===== src/rtl/tdm2p.sv =====
// TDM frame-to-parallel receiver.
// Hunts for frame sync, deserialises FRAME_BITS-bit frames (MSB first),
// validates an 8-bit masked header, and tracks frame alignment lock.
module tdm2p #(
    parameter int unsigned FRAME_BITS  = 256,
    parameter int unsigned LOCK_FRAMES = 2
) (
    input  logic                  sclk,
    input  logic                  rst,
    input  logic                  enable,
    input  logic [7:0]            pattern,
    input  logic [7:0]            mask,
    input  logic                  tdmin,
    input  logic                  fsin,
    output logic                  pvalid,
    output logic [FRAME_BITS-1:0] pdata,
    output logic                  locked,
    output logic                  sync_err,
    output logic [15:0]           frame_cnt
);

    localparam int unsigned CW = $clog2(FRAME_BITS + 1);
    localparam logic [CW-1:0] CNT_LAST = CW'(FRAME_BITS - 1);
    localparam logic [CW-1:0] CNT_FULL = CW'(FRAME_BITS);
    localparam logic [1:0]    LOCK_MAX = 2'(LOCK_FRAMES);

    typedef enum logic [1:0] {S_IDLE, S_HUNT, S_SHIFT} state_t;

    state_t                r_state;
    state_t                w_state_nxt;
    logic [CW-1:0]         r_bit_cnt;
    // Only FRAME_BITS-1 bits need storing; the final bit is taken live from tdmin.
    logic [FRAME_BITS-2:0] r_shift;
    logic [1:0]            r_lock_cnt;
    logic [1:0]            w_lock_nxt;
    logic                  r_pvalid;
    logic [FRAME_BITS-1:0] r_pdata;
    logic                  r_locked;
    logic                  r_sync_err;
    logic [15:0]           r_frame_cnt;

    logic                  w_load;
    logic                  w_shift;
    logic                  w_complete;
    logic                  w_frame_err;
    logic                  w_hdr_ok;
    logic                  w_good;
    logic                  w_any_err;
    logic [FRAME_BITS-1:0] w_frame;

    assign w_frame   = {r_shift, tdmin};
    assign w_hdr_ok  = (((w_frame[FRAME_BITS-1 -: 8] ^ pattern) & mask) == 8'h00);
    assign w_good    = w_complete && w_hdr_ok;
    assign w_any_err = w_frame_err || (w_complete && !w_hdr_ok);
    assign w_lock_nxt = (r_lock_cnt == LOCK_MAX) ? LOCK_MAX : r_lock_cnt + 2'd1;

    // State register
    always_ff @(posedge sclk) begin
        if (rst) begin
            r_state <= S_IDLE;
        end else begin
            r_state <= w_state_nxt;
        end
    end

    // Next-state logic; enable low wins from any state
    always_comb begin
        w_state_nxt = r_state;
        if (!enable) begin
            w_state_nxt = S_IDLE;
        end else begin
            case (r_state)
                S_IDLE:  w_state_nxt = S_HUNT;
                S_HUNT:  if (fsin) w_state_nxt = S_SHIFT;
                S_SHIFT: if (!fsin && r_bit_cnt == CNT_FULL) w_state_nxt = S_HUNT;
                default: w_state_nxt = S_IDLE;
            endcase
        end
    end

    // Per-cycle datapath controls decoded from state, sync and bit position
    always_comb begin
        w_load      = 1'b0;
        w_shift     = 1'b0;
        w_complete  = 1'b0;
        w_frame_err = 1'b0;
        if (enable) begin
            case (r_state)
                S_HUNT: w_load = fsin;
                S_SHIFT: begin
                    if (fsin) begin
                        // Sync right after a full frame is a back-to-back start; earlier is a short frame.
                        w_load      = 1'b1;
                        w_frame_err = (r_bit_cnt != CNT_FULL);
                    end else if (r_bit_cnt == CNT_FULL) begin
                        w_frame_err = 1'b1;
                    end else begin
                        w_shift    = 1'b1;
                        w_complete = (r_bit_cnt == CNT_LAST);
                    end
                end
                default: ;
            endcase
        end
    end

    // Shift register and bit counter
    always_ff @(posedge sclk) begin
        if (rst) begin
            r_shift   <= '0;
            r_bit_cnt <= '0;
        end else if (w_load) begin
            r_shift   <= {{(FRAME_BITS-2){1'b0}}, tdmin};
            r_bit_cnt <= CW'(1);
        end else if (w_shift) begin
            r_shift   <= {r_shift[FRAME_BITS-3:0], tdmin};
            r_bit_cnt <= r_bit_cnt + CW'(1);
        end else if (w_state_nxt != S_SHIFT) begin
            r_bit_cnt <= '0;
        end
    end

    // Frame outputs, error pulse and lock tracking
    always_ff @(posedge sclk) begin
        if (rst) begin
            r_pvalid    <= 1'b0;
            r_pdata     <= '0;
            r_locked    <= 1'b0;
            r_sync_err  <= 1'b0;
            r_frame_cnt <= '0;
            r_lock_cnt  <= '0;
        end else begin
            r_pvalid   <= 1'b0;
            r_sync_err <= 1'b0;
            if (!enable) begin
                r_lock_cnt <= '0;
                r_locked   <= 1'b0;
            end else if (w_good) begin
                r_pvalid    <= 1'b1;
                r_pdata     <= w_frame;
                r_frame_cnt <= r_frame_cnt + 16'd1;
                r_lock_cnt  <= w_lock_nxt;
                r_locked    <= (w_lock_nxt == LOCK_MAX);
            end else if (w_any_err) begin
                r_sync_err <= 1'b1;
                r_lock_cnt <= '0;
                r_locked   <= 1'b0;
            end
        end
    end

    assign pvalid    = r_pvalid;
    assign pdata     = r_pdata;
    assign locked    = r_locked;
    assign sync_err  = r_sync_err;
    assign frame_cnt = r_frame_cnt;

endmodule


===== config.mk =====
export PLATFORM = ihp-sg13g2
export DESIGN_NAME = tdm2p
export DESIGN_NICKNAME = d
export VERILOG_FILES = /design/src/rtl/tdm2p.sv
export SDC_FILE = /design/constraint.sdc
export NUM_CORES = 1
export LEC_CHECK = 0
export ABC_AREA = 1
export BUFFER_PORTS_ARGS = -buffer_cell sg13g2_buf_4
export CELL_PAD_IN_SITES_DETAIL_PLACEMENT = 0
export CELL_PAD_IN_SITES_GLOBAL_PLACEMENT = 1
export CORE_UTILIZATION = 50
export DETAILED_ROUTE_END_ITERATION = 12
export GPL_TIMING_DRIVEN = 0
export PLACE_DENSITY_LB_ADDON = 0.12
export SYNTH_ARGS = -nofsm -noshare
export SYNTH_HDL_FRONTEND = slang
export SYNTH_SLANG_ARGS = --single-unit

===== constraint.sdc =====
create_clock -name sclk -period 3.6 [get_ports sclk]
set_input_delay 0.54 -clock sclk [delete_from_list [all_inputs] [get_ports sclk]]
set_output_delay 0.54 -clock sclk [all_outputs]
set_load 0.05 [all_outputs]

==> results.ini, run 1 <==
[status]
status = finished with violations
violations = fanout limit

[synth]
synth_ff_type = dfrbpq_1
syn_inst = 2183
muxShareOfSynthArea = 0
synth.top_cells.by_area = dfrbpq_1, a21oi_1, o21ai_1, inv_1, buf_1
synth_area_sq_um = 40200
synth_seq_cells = 542
syn_avg_cell_area_sq_um = 18.4
synth_comb_area_leader = compound AO/OA/AOI/OAI gates
ys_warn_count = 1
synth-compound-area-share = 0.233
synth_commonest_cells = dfrbpq_1, a21oi_1, o21ai_1
synth-simple-area-share = 0.0293
yosysSeqAreaShare = 0.660
synth_most_common_cell = dfrbpq_1
synth_cell_types = 28
synth_top_area_share = 0.660
post-synth-top-area-cell = dfrbpq_1
synth_xor_xnor_area_share = 0.00180

[clock_tree]
postCtsHoldBufs = 0
clock-sinks = 542
cts.path.max_buffers = 3
h-tree-depth = 4
clk_pin_slew_ns = 0.03
cts.repair.resized = 0
cts_tree = done
cts_inserted_buffers = 85
clock_latency_ns = 0.32
cts-root-buf = buf_16
cts_setup_buffers = 0

[power_and_ir_drop]
p_int_mw = 12.1
power_frac_comb = 0.016
ir_drop_v = 0.00626
seq_power_share = 0.578
swShare = 0.144
p_leak_nw = 1940
power.share.clock = 0.406
p_sw_mw = 2.05
pwr_density_cell_nw_per_um2 = 263

[global_route]
grt-ovfl-total = 0
grtUsagemetal3 = 0.173
grt_pass1_wl_microns = 130000
antenna_found_initial = 0
grt_most_used_layer = Metal2
use_metal4 = 0.00247
grt_pass1_vias = 18800
grt_max_degree = 17
metal2_usage = 0.264
gr-usage-all-layers = 0.108

[final_layout]
n_antenna_cell = 0
regArea_sq_um = 26600
drive_above_1_share = 0.142
syn_to_final_growth_pct = 34.4
multi_input_area_sq_um = 10600
design_area_sq_um = 54100
num-fill-cells = 3714
fin_util = 0.683
fin_nets = 3297

[setup_path]
worst_setup_path_start_kind = register
setup.worst_path.class = reg -> reg
cp.arrival_ns = 2.42
crit_path_start = r_bit_cnt[1]
timing.rr.start = r_bit_cnt[1]
endpoint_kind = register
reg2reg_to = pdata[251]
rr_worst_depth = 13
critPathMaxFanout = 8
cp.required_ns = 3.79
reg2reg_slack_ns = 1.36

[detailed_routing]
final_antenna_net_count = 0
drt_iter0_drc = 857
wl_per_cell_microns = 25.7
viasPerCell = 5.40
routed_wl_microns = 84300
dr.pass1.iters = 5
drc_errors = 0
dr_total_vias = 17700

[sta]
tns_ns = 0
fin_crit_sh = 0.621
maxSlewViolCount = 0
setup_violations = 0
timing.final.hold_violations = 0
drv_fanout = 1
slew_headroom = 0.858
rsz0062_at_grt = false
worst_slew_pin_slew_ns = 0.357
max_freq_mhz = 447
layout_min_cycle_time_ns = 2.24
finClkSkew_ns = 0.00938

[floorplan]
die_area_sq_um = 102000
core_area_sq_um = 79200
die_w_microns = 319
die_h_microns = 319
initial_core_util = 0.508
io_pins = 296
tap_cells = 0
row_count = 74

[placement]
hpwl_microns = 65500
placed_cell_area_sq_um = 49700
place.gp.congestion = 0.534
io_buffers = 293

[worst_hold_path]
min-delay-start = pdata[190]
holdPathStages = 2
worstHoldPathType = reg -> reg
worstHoldEndpoint = pdata[190]

[run]
drv_cap = 0

-- state kept, by name, indices dropped and copies added (netlist names) --
register / cells
pvalid: 1
r_lock_cnt: 2
frame_cnt: 16
r_bit_cnt: 9
sync_err: 1
r_shift: 255
r_state: 2
pdata: 256
-- how the worst max path moves through the flow --
stage | cells past startpoint | to | slack, ns
floorplan | 13 | frame_cnt[4] | 1.90
global placement | 12 | pdata[121] | 1.49
detailed placement | 15 | pdata[245] | 1.00
CTS | 13 | pdata[251] | 1.30
global route | 13 | pdata[251] | 1.09
finish | 13 | pdata[251] | 1.36
-- placed cells by master (no fill, tap or decap), types with 3 or more instances in the layout --
master / n
xnor2_1: 4
nor4_1: 6
inv_1: 292
dfrbpq_1: 542
nand2_1: 29
nor2b_2: 3
buf_4: 300
tiehi: 542
o21ai_1: 515
buf_16: 97
buf_1: 288
nand2_2: 3
nand3_1: 12
nand4_1: 3
nor3_2: 6
a21oi_1: 518
nor3_1: 17
nor2_1: 40
buf_8: 3
nor2b_1: 6
buf_2: 50
-- per-layer routing --
layer	part of all wire	wire length [microns]
Metal5	0.000024	2
Metal4	0.018	1530
Metal3	0.44	37500
Metal2	0.54	45300
-- critical path: stages, from the launching register on --
cell,delay (ns)
dfrbpq_1,0.21
nand2_2,0.08
nor3_2,0.13
nand4_1,0.21
nor3_2,0.21
nand2_2,0.10
inv_2,0.05
buf_8,0.10
buf_4,0.10
buf_1,0.30
buf_4,0.21
buf_1,0.20
o21ai_1,0.10
a21oi_1,0.09
-- area by class of cell --
| class | instances | share of cell area |
|---|---|---|
| Sequential cell | 542 | 0.491 |
| Multi-Input combinational cell | 1171 | 0.196 |
| Timing Repair Buffer | 465 | 0.102 |
| Clock buffer | 97 | 0.0814 |
| Tie cell | 542 | 0.0727 |
| Inverter | 293 | 0.0295 |
| Buffer | 176 | 0.0271 |
| Clock inverter | 1 | 0.000134 |
-- metrics by stage --
stage / power [mW] / setup WS, ns / hold WS [ns] / cells
floorplan: 8.41 / 1.90 / 0.281 / 2724
global placement: 8.46 / 1.49 / 0.279 / 3017
detailed placement: 8.48 / 1.00 / 0.286 / 3189
CTS: 14.2 / 1.30 / 0.294 / 3287
global route: 14.5 / 1.09 / 0.308 / 3287
finish: 14.2 / 1.36 / 0.291 / 3287
-- logic make-up after synthesis --
| group | Yosys count |
|---|---|
| AOI/OAI and AO/OA | 1033 |
| xor gates and xnor gates | 5 |
| buffers and inverters | 469 |
| DFF | 542 |
| other | 1 |
| and+or+nand+nor | 133 |
-- power groups by stage --
stage / Combinational [mW] / Clock [mW] / Sequential, mW
after floorplan: 0.142 / 0 / 8.26
after global placement: 0.192 / 0 / 8.26
after detailed placement: 0.213 / 0 / 8.27
after CTS: 0.215 / 5.81 / 8.20
after global routing: 0.258 / 6.02 / 8.20
final: 0.227 / 5.77 / 8.20
Power figures use the tool's default switching activity.
==> inputs of run 2 (changes only) <==
--- a/config.mk
+++ b/config.mk
@@ -9,7 +9,7 @@
 export BUFFER_PORTS_ARGS = -buffer_cell sg13g2_buf_4
 export CELL_PAD_IN_SITES_DETAIL_PLACEMENT = 0
 export CELL_PAD_IN_SITES_GLOBAL_PLACEMENT = 1
-export CORE_UTILIZATION = 50
+export CORE_UTILIZATION = 46
 export DETAILED_ROUTE_END_ITERATION = 12
 export GPL_TIMING_DRIVEN = 0
 export PLACE_DENSITY_LB_ADDON = 0.12
==> constraint.sdc (replaced) <==
create_clock -name sclk -period 2.1 [get_ports sclk]
set_input_delay 0.315 -clock sclk [delete_from_list [all_inputs] [get_ports sclk]]
set_output_delay 0.315 -clock sclk [all_outputs]
set_load 0.05 [all_outputs]
==> run 2 against run 1 <==
  * The run still ends with fanout limit unresolved
  * Fmax grew 17%
  * First-iteration DRC count decreased by 13%
  * Clock-buffer cell count stayed put
  * Register-to-register slack got worse by 1.2 ns
  * Hold slack lost 0.14 ns
  * Final area increased by 0.17%
  * Global-route usage shrank 0.85 points
  * Cell count hardly changed
  * Die area increased by 7.7%
==> results.ini, run 2 (synthesis results as in run 1) <==
[clock_tree]
cts_tree = done
clock_latency_ns = 0.32  ; about the same
clock-sinks = 542  ; unchanged
cts-root-buf = buf_16
postCtsHoldBufs = 0  ; unchanged
cts.path.max_buffers = 3  ; unchanged
h-tree-depth = 4  ; unchanged
cts_inserted_buffers = 85  ; unchanged
clk_pin_slew_ns = 0.02  ; about the same

[setup_path]
rr_worst_depth = 14  ; +1
setup.worst_path.class = reg -> reg
cpMostUsedCell = buf_4
critPathMaxFanout = 8  ; unchanged
cp_slowest_stage_delay_ns = 0.20  ; -0.10 ns
endpoint_kind = register
cp.required_ns = 2.29  ; -1.50 ns
worst-path-buf-inv = 7  ; +1
reg2reg_to = pdata[238]
reg2reg_slack_ns = 0.19  ; -1.17 ns
cp.arrival_ns = 2.10  ; -0.32 ns
crit_path_start = r_bit_cnt[0]
timing.rr.start = r_bit_cnt[0]
critPathSlowestCell = dfrbpq_1
worst_setup_path_start_kind = register
critPathTopFamily = buffers and inverters
crit_chain = nand2_2, nor3_2, nand4_1, buf_2, nor3_2, nand2_2, inv_2, buf_8, buf_4, buf_4, buf_4, buf_1, o21ai_1, a21oi_1

[power_and_ir_drop]
swShare = 0.143  ; -0.00132
power_frac_comb = 0.016  ; about the same
p_sw_mw = 3.47  ; +70%
seq_power_share = 0.579  ; about the same
pwr_density_cell_nw_per_um2 = 449  ; +71%
p_int_mw = 20.8  ; +71%
ir_drop_v = 0.00996  ; +59%
p_leak_nw = 2350  ; +21%
power.share.clock = 0.406  ; about the same

[sta]
setup_violations = 0  ; unchanged
maxSlewViolCount = 0  ; unchanged
timing.final.hold_violations = 0  ; unchanged
worst_slack_ns = 0.190  ; -1.17 ns
hold_ws_ns = 0.152  ; -0.139 ns
fin_crit_sh = 0.910  ; +0.289
max_freq_mhz = 523  ; +17%
layout_min_cycle_time_ns = 1.91  ; -0.326 ns
finClkSkew_ns = 0.00512  ; -0.00426 ns
slew_headroom = 0.873  ; +0.0157
drv_fanout = 1  ; unchanged
worst_slew_pin_slew_ns = 0.318  ; -0.0393 ns

[global_route]
grt_most_used_layer = Metal2
grtUsagemetal3 = 0.162  ; -0.0104
grt_max_degree = 17  ; unchanged
gr-usage-all-layers = 0.0990  ; -0.00854
grt-ovfl-total = 0  ; unchanged
use_metal4 = 0.000620  ; -0.00185
grt_pass1_wl_microns = 128000  ; -1.6%
metal2_usage = 0.240  ; -0.0239
grt_pass1_vias = 18600  ; -0.88%
antenna_found_initial = 0  ; unchanged

[worst_hold_path]
holdPathStages = 2  ; unchanged
worstHoldEndpoint = frame_cnt[1]
min-delay-start = rst
worstHoldPathType = in -> reg

[floorplan]
row_count = 77  ; +4.1%
io_pins = 296  ; unchanged
die_h_microns = 331  ; +3.8%
initial_core_util = 0.468  ; -0.0396
core_area_sq_um = 85900  ; +8.5%
die_area_sq_um = 109000  ; +7.7%
die_w_microns = 331  ; +3.8%
tap_cells = 0  ; unchanged

[final_layout]
n_antenna_cell = 0  ; unchanged
syn_to_final_growth_pct = 34.6
multi_input_area_sq_um = 10600  ; about the same
drive_above_1_share = 0.150  ; +0.00777
fin_cells = 3290  ; +0.091%
num-fill-cells = 4256  ; +15%
regArea_sq_um = 26600  ; unchanged
largest_reg_flops = 256  ; unchanged
final_cell_mix = dfrbpq_1, tiehi, a21oi_1
fin_nets = 3300  ; +0.091%

[detailed_routing]
drt_iter0_drc = 744  ; -13%
dr_total_vias = 17600  ; -0.79%
drc_errors = 0  ; unchanged
dr.pass1.iters = 4  ; -1
wl_per_cell_microns = 25.5  ; -0.52%
viasPerCell = 5.35  ; -0.89%
routed_wl_microns = 84000  ; -0.43%
final_antenna_net_count = 0  ; unchanged

[run]
drv_cap = 0  ; unchanged

[status]
violations = fanout limit
status = finished with violations

[placement]
dp_cells = 3189  ; unchanged
place.gp.congestion = 0.532  ; -0.22%
dp_slack_ns = -0.283  ; -1.29 ns
io_buffers = 293  ; unchanged
hpwl_microns = 65900  ; +0.54%

[run 2: cell count changes in the layout (fill, tap and decap cells not counted)]
cell,previous run,this run
buf_1,288,266
buf_2,50,72
buf_4,300,303
nor3_1,17,16
nor3_2,6,7
[run 2: worst register-to-register path, stage delays in order, from the launching register on]
cell and delay, ns:
dfrbpq_1 0.20, nand2_2 0.09, nor3_2 0.13, nand4_1 0.13, buf_2 0.11, nor3_2 0.14
nand2_2 0.09, inv_2 0.04, buf_8 0.10, buf_4 0.11, buf_4 0.15, buf_4 0.13
buf_1 0.18, o21ai_1 0.09, a21oi_1 0.08
[run 2: repair_timing]
| action | 4_1_cts | 5_1_grt |
|---|---|---|
| pin swaps | 0 | 2 |
| gates resized for setup | 8 | 19 |
| setup endpoints to repair | 303 | 379 |
| setup buffers | 0 | 3 |
[run 2: area by class of cell]
type / instances / area share
buffer: 176 / 0.0271
clock buffer: 97 / 0.0812
tie: 542 / 0.0726
timing repair buffer: 468 / 0.103
sequential: 542 / 0.490
clock inverter: 1 / 0.000134
inverter: 293 / 0.0295
multi-input combinational: 1171 / 0.196
[run 2: stage by stage]
stage | power [mW] | setup TNS (ns) | util | area [sq um]
floorplan | 14.4 | 0 | - | 44200
global placement | 14.5 | 0 | 0.564 | 48400
detailed placement | 14.5 | -49.09 | 0.578 | 49700
CTS | 24.4 | 0 | 0.630 | 54100
global route | 24.8 | -0.0291 | 0.630 | 54200
finish | 24.3 | 0 | 0.630 | 54200
[run 2: metal layers]
metal	wire length (microns)	vias up	part of all wire
Metal5	5	-	0.000060
Metal1	-	9468	-
Metal4	1120	2	0.013
Metal3	38200	201	0.45
Metal2	44600	7930	0.53
[run 2: power by group through the flow]
stage / registers [mW] / clock network (mW) / logic [mW]
6_report: 14.1 / 9.86 / 0.387
5_1_grt: 14.1 / 10.3 / 0.442
4_1_cts: 14.1 / 9.97 / 0.368
3_5_place_dp: 14.2 / 0 / 0.367
3_3_place_gp: 14.2 / 0 / 0.331
2_1_floorplan: 14.2 / 0 / 0.242
[run 2: worst max path at each step]
stage,end,depth (start not counted)
finish,pdata[238],14
global route,pdata[59],14
CTS,pdata[240],15
detailed placement,pdata[240],15
global placement,pdata[130],12
floorplan,frame_cnt[4],13
==> inputs of run 3 (changes only) <==
--- a/config.mk
+++ b/config.mk
@@ -9,7 +9,8 @@
 export BUFFER_PORTS_ARGS = -buffer_cell sg13g2_buf_4
 export CELL_PAD_IN_SITES_DETAIL_PLACEMENT = 0
 export CELL_PAD_IN_SITES_GLOBAL_PLACEMENT = 1
-export CORE_UTILIZATION = 46
+export CORE_MARGIN = 25
+export CORE_UTILIZATION = 50
 export DETAILED_ROUTE_END_ITERATION = 12
 export GPL_TIMING_DRIVEN = 0
 export PLACE_DENSITY_LB_ADDON = 0.12
==> constraint.sdc (replaced) <==
create_clock -name sclk -period 2.4 [get_ports sclk]
set_input_delay 0.36 -clock sclk [delete_from_list [all_inputs] [get_ports sclk]]
set_output_delay 0.36 -clock sclk [all_outputs]
set_load 0.01 [all_outputs]
==> run 3 against run 2 <==
  * The run still ends with fanout limit unresolved
  * Combinational power is 12% lower
  * Wire length is 2.6% higher
  * Clock power is 12% lower
  * Non-clock buffer count is 3 lower
  * Largest cell class unchanged
==> results.ini, run 3 (synthesis results as in run 1) <==
[setup_path]
worst_setup_path_start_kind = register
reg2reg_slack_ns = 0.27  ; +0.08 ns
cp_slowest_stage_delay_ns = 0.23  ; +0.03 ns
cpMostUsedCell = buf_1
setup.worst_path.class = reg -> reg
reg2reg_to = r_shift[251]
critPathTopFamily = buffers and inverters
crit_chain = nor4_1, nand4_1, nand3_1, nor2_1, buf_1, buf_2, buf_1, buf_1, buf_1, buf_1, buf_1, a21oi_1
cp.arrival_ns = 2.32  ; +0.22 ns
critPathSlowestCell = buf_1
worst-path-buf-inv = 7  ; unchanged
cp.required_ns = 2.59  ; +0.30 ns
endpoint_kind = register
critPathMaxFanout = 8  ; unchanged
rr_worst_depth = 12  ; -2
timing.rr.start = r_bit_cnt[2]

[sta]
max_freq_mhz = 470  ; -10%
slew_headroom = 0.872  ; -0.00126
maxSlewViolCount = 0  ; unchanged
drv_fanout = 1  ; unchanged
timing.final.hold_violations = 0  ; unchanged
setup_violations = 0  ; unchanged
finClkSkew_ns = 0.00792  ; +0.00280 ns
rsz0062_at_grt = false
worst_slew_pin_slew_ns = 0.321  ; +0.00317 ns
layout_min_cycle_time_ns = 2.13  ; +0.218 ns
fin_crit_sh = 0.887  ; -0.0229

[global_route]
grt-ovfl-total = 0  ; unchanged
gr-usage-all-layers = 0.0998  ; +0.000824
grt_most_used_layer = Metal2
use_metal4 = 0.00156  ; +0.000936
metal2_usage = 0.246  ; +0.00630
antenna_found_initial = 0  ; unchanged
grtUsagemetal3 = 0.160  ; -0.00221
grt_max_degree = 17  ; unchanged
grt_pass1_vias = 18900  ; +1.3%
grt_pass1_wl_microns = 132000  ; +3.3%

[detailed_routing]
drt_iter0_drc = 753  ; +1.2%
final_antenna_net_count = 0  ; unchanged
dr_total_vias = 17800  ; +0.97%
wl_per_cell_microns = 26.2  ; +2.7%
drc_errors = 0  ; unchanged
viasPerCell = 5.41  ; +1.1%
routed_wl_microns = 86200  ; +2.6%
dr.pass1.iters = 5  ; +1

[floorplan]
die_w_microns = 334  ; +0.88%
die_area_sq_um = 111000  ; +1.8%
io_pins = 296  ; unchanged
die_h_microns = 334  ; +0.88%
row_count = 74  ; -3.9%
tap_cells = 0  ; unchanged
core_area_sq_um = 79200  ; -7.8%
initial_core_util = 0.508  ; +0.0396

[worst_hold_path]
min-delay-start = rst
holdPathStages = 2  ; unchanged
worstHoldEndpoint = frame_cnt[0]
worstHoldPathType = in -> reg

[clock_tree]
cts_inserted_buffers = 85  ; unchanged
cts-root-buf = buf_16
postCtsHoldBufs = 0  ; unchanged
clock-sinks = 542  ; unchanged
cts_tree = done
cts.path.max_buffers = 3  ; unchanged
clk_pin_slew_ns = 0.02  ; about the same
h-tree-depth = 4  ; unchanged
clock_latency_ns = 0.32  ; about the same

[final_layout]
fin_util = 0.683  ; +0.0524
final_cell_mix = dfrbpq_1, tiehi, a21oi_1
largest_reg_flops = 256  ; unchanged
num-fill-cells = 3666  ; -14%
fin_nets = 3297  ; -0.091%
syn_to_final_growth_pct = 34.4
drive_above_1_share = 0.144  ; -0.00595
n_antenna_cell = 0  ; unchanged

[power_and_ir_drop]
p_leak_nw = 1950  ; -17%
total_power_mw = 21.3  ; -12%
pwr_density_cell_nw_per_um2 = 393  ; -12%
ir_drop_v = 0.00750  ; -25%

[placement]
hpwl_microns = 67700  ; +2.7%
place.gp.congestion = 0.537  ; +0.85%
io_buffers = 293  ; unchanged

[run]
drv_cap = 0  ; unchanged

[status]
violations = fanout limit
status = finished with violations

run 3: worst max-delay path by stage:
stage / depth (start not counted) / from / slack, ns / end
finish: 12 / r_bit_cnt[2] / 0.27 / r_shift[251]
global route: 12 / r_bit_cnt[2] / 0.02 / r_shift[224]
CTS: 13 / r_bit_cnt[2] / 0.11 / pdata[241]
detailed placement: 15 / fsin / -0.004 / pdata[241]
global placement: 7 / rst / 0.42 / pdata[69]
floorplan: 13 / fsin / 0.90 / pdata[210]
run 3: power by group:
part / switching [mW] / total [mW] / internal, mW
Combinational: 0.269 / 0.340 / 0.0706
Sequential: 0.0125 / 12.3 / 12.3
Clock: 2.76 / 8.63 / 5.86
run 3: area by class of cell:
class	count	area [sq um]	area share
Clock buffer	97	4400	0.0813
Multi-Input combinational cell	1171	10600	0.196
Clock inverter	1	7.26	0.000134
Sequential cell	542	26600	0.491
Timing Repair Buffer	465	5510	0.102
Buffer	176	1470	0.0271
Inverter	293	1600	0.0295
Tie cell	542	3930	0.0727
run 3: worst reg2reg max path, stage by stage (launching register included):
cell      delay, ns
dfrbpq_1       0.20
nor4_1         0.17
nand4_1        0.22
nand3_1        0.12
nor2_1         0.05
buf_1          0.08
buf_2          0.11
buf_1          0.23
buf_1          0.15
buf_1          0.23
buf_1          0.17
buf_1          0.16
a21oi_1        0.12
run 3: through the flow:
stage | cells | setup TNS [ns] | hold WS [ns] | setup slack [ns] | cell area (sq um)
final | 3287 | 0 | 0.204 | 0.271 | 54100
after global routing | 3287 | 0 | 0.157 | 0.0168 | 54100
after CTS | 3287 | 0 | 0.147 | 0.109 | 54100
after detailed placement | 3189 | -0.00382 | 0.293 | -0.00382 | 49700
after global placement | 3017 | 0 | 0.280 | 0.421 | 48400
after floorplan | 2724 | 0 | 0.281 | 0.896 | 44200
run 3: metal layers:
| layer | routed length (microns) | part of all wire |
|---|---|---|
| Metal2 | 46600 | 0.54 |
| Metal3 | 38000 | 0.44 |
| Metal4 | 1630 | 0.019 |
| Metal5 | 0 | 0 |
run 3: what timing repair did:
item / in CTS / in global routing
hold endpoints to repair: 0 / 0
endpoints found under the setup margin: 0 / 100
setup buffers: 0 / 0
resized for setup: 0 / 6
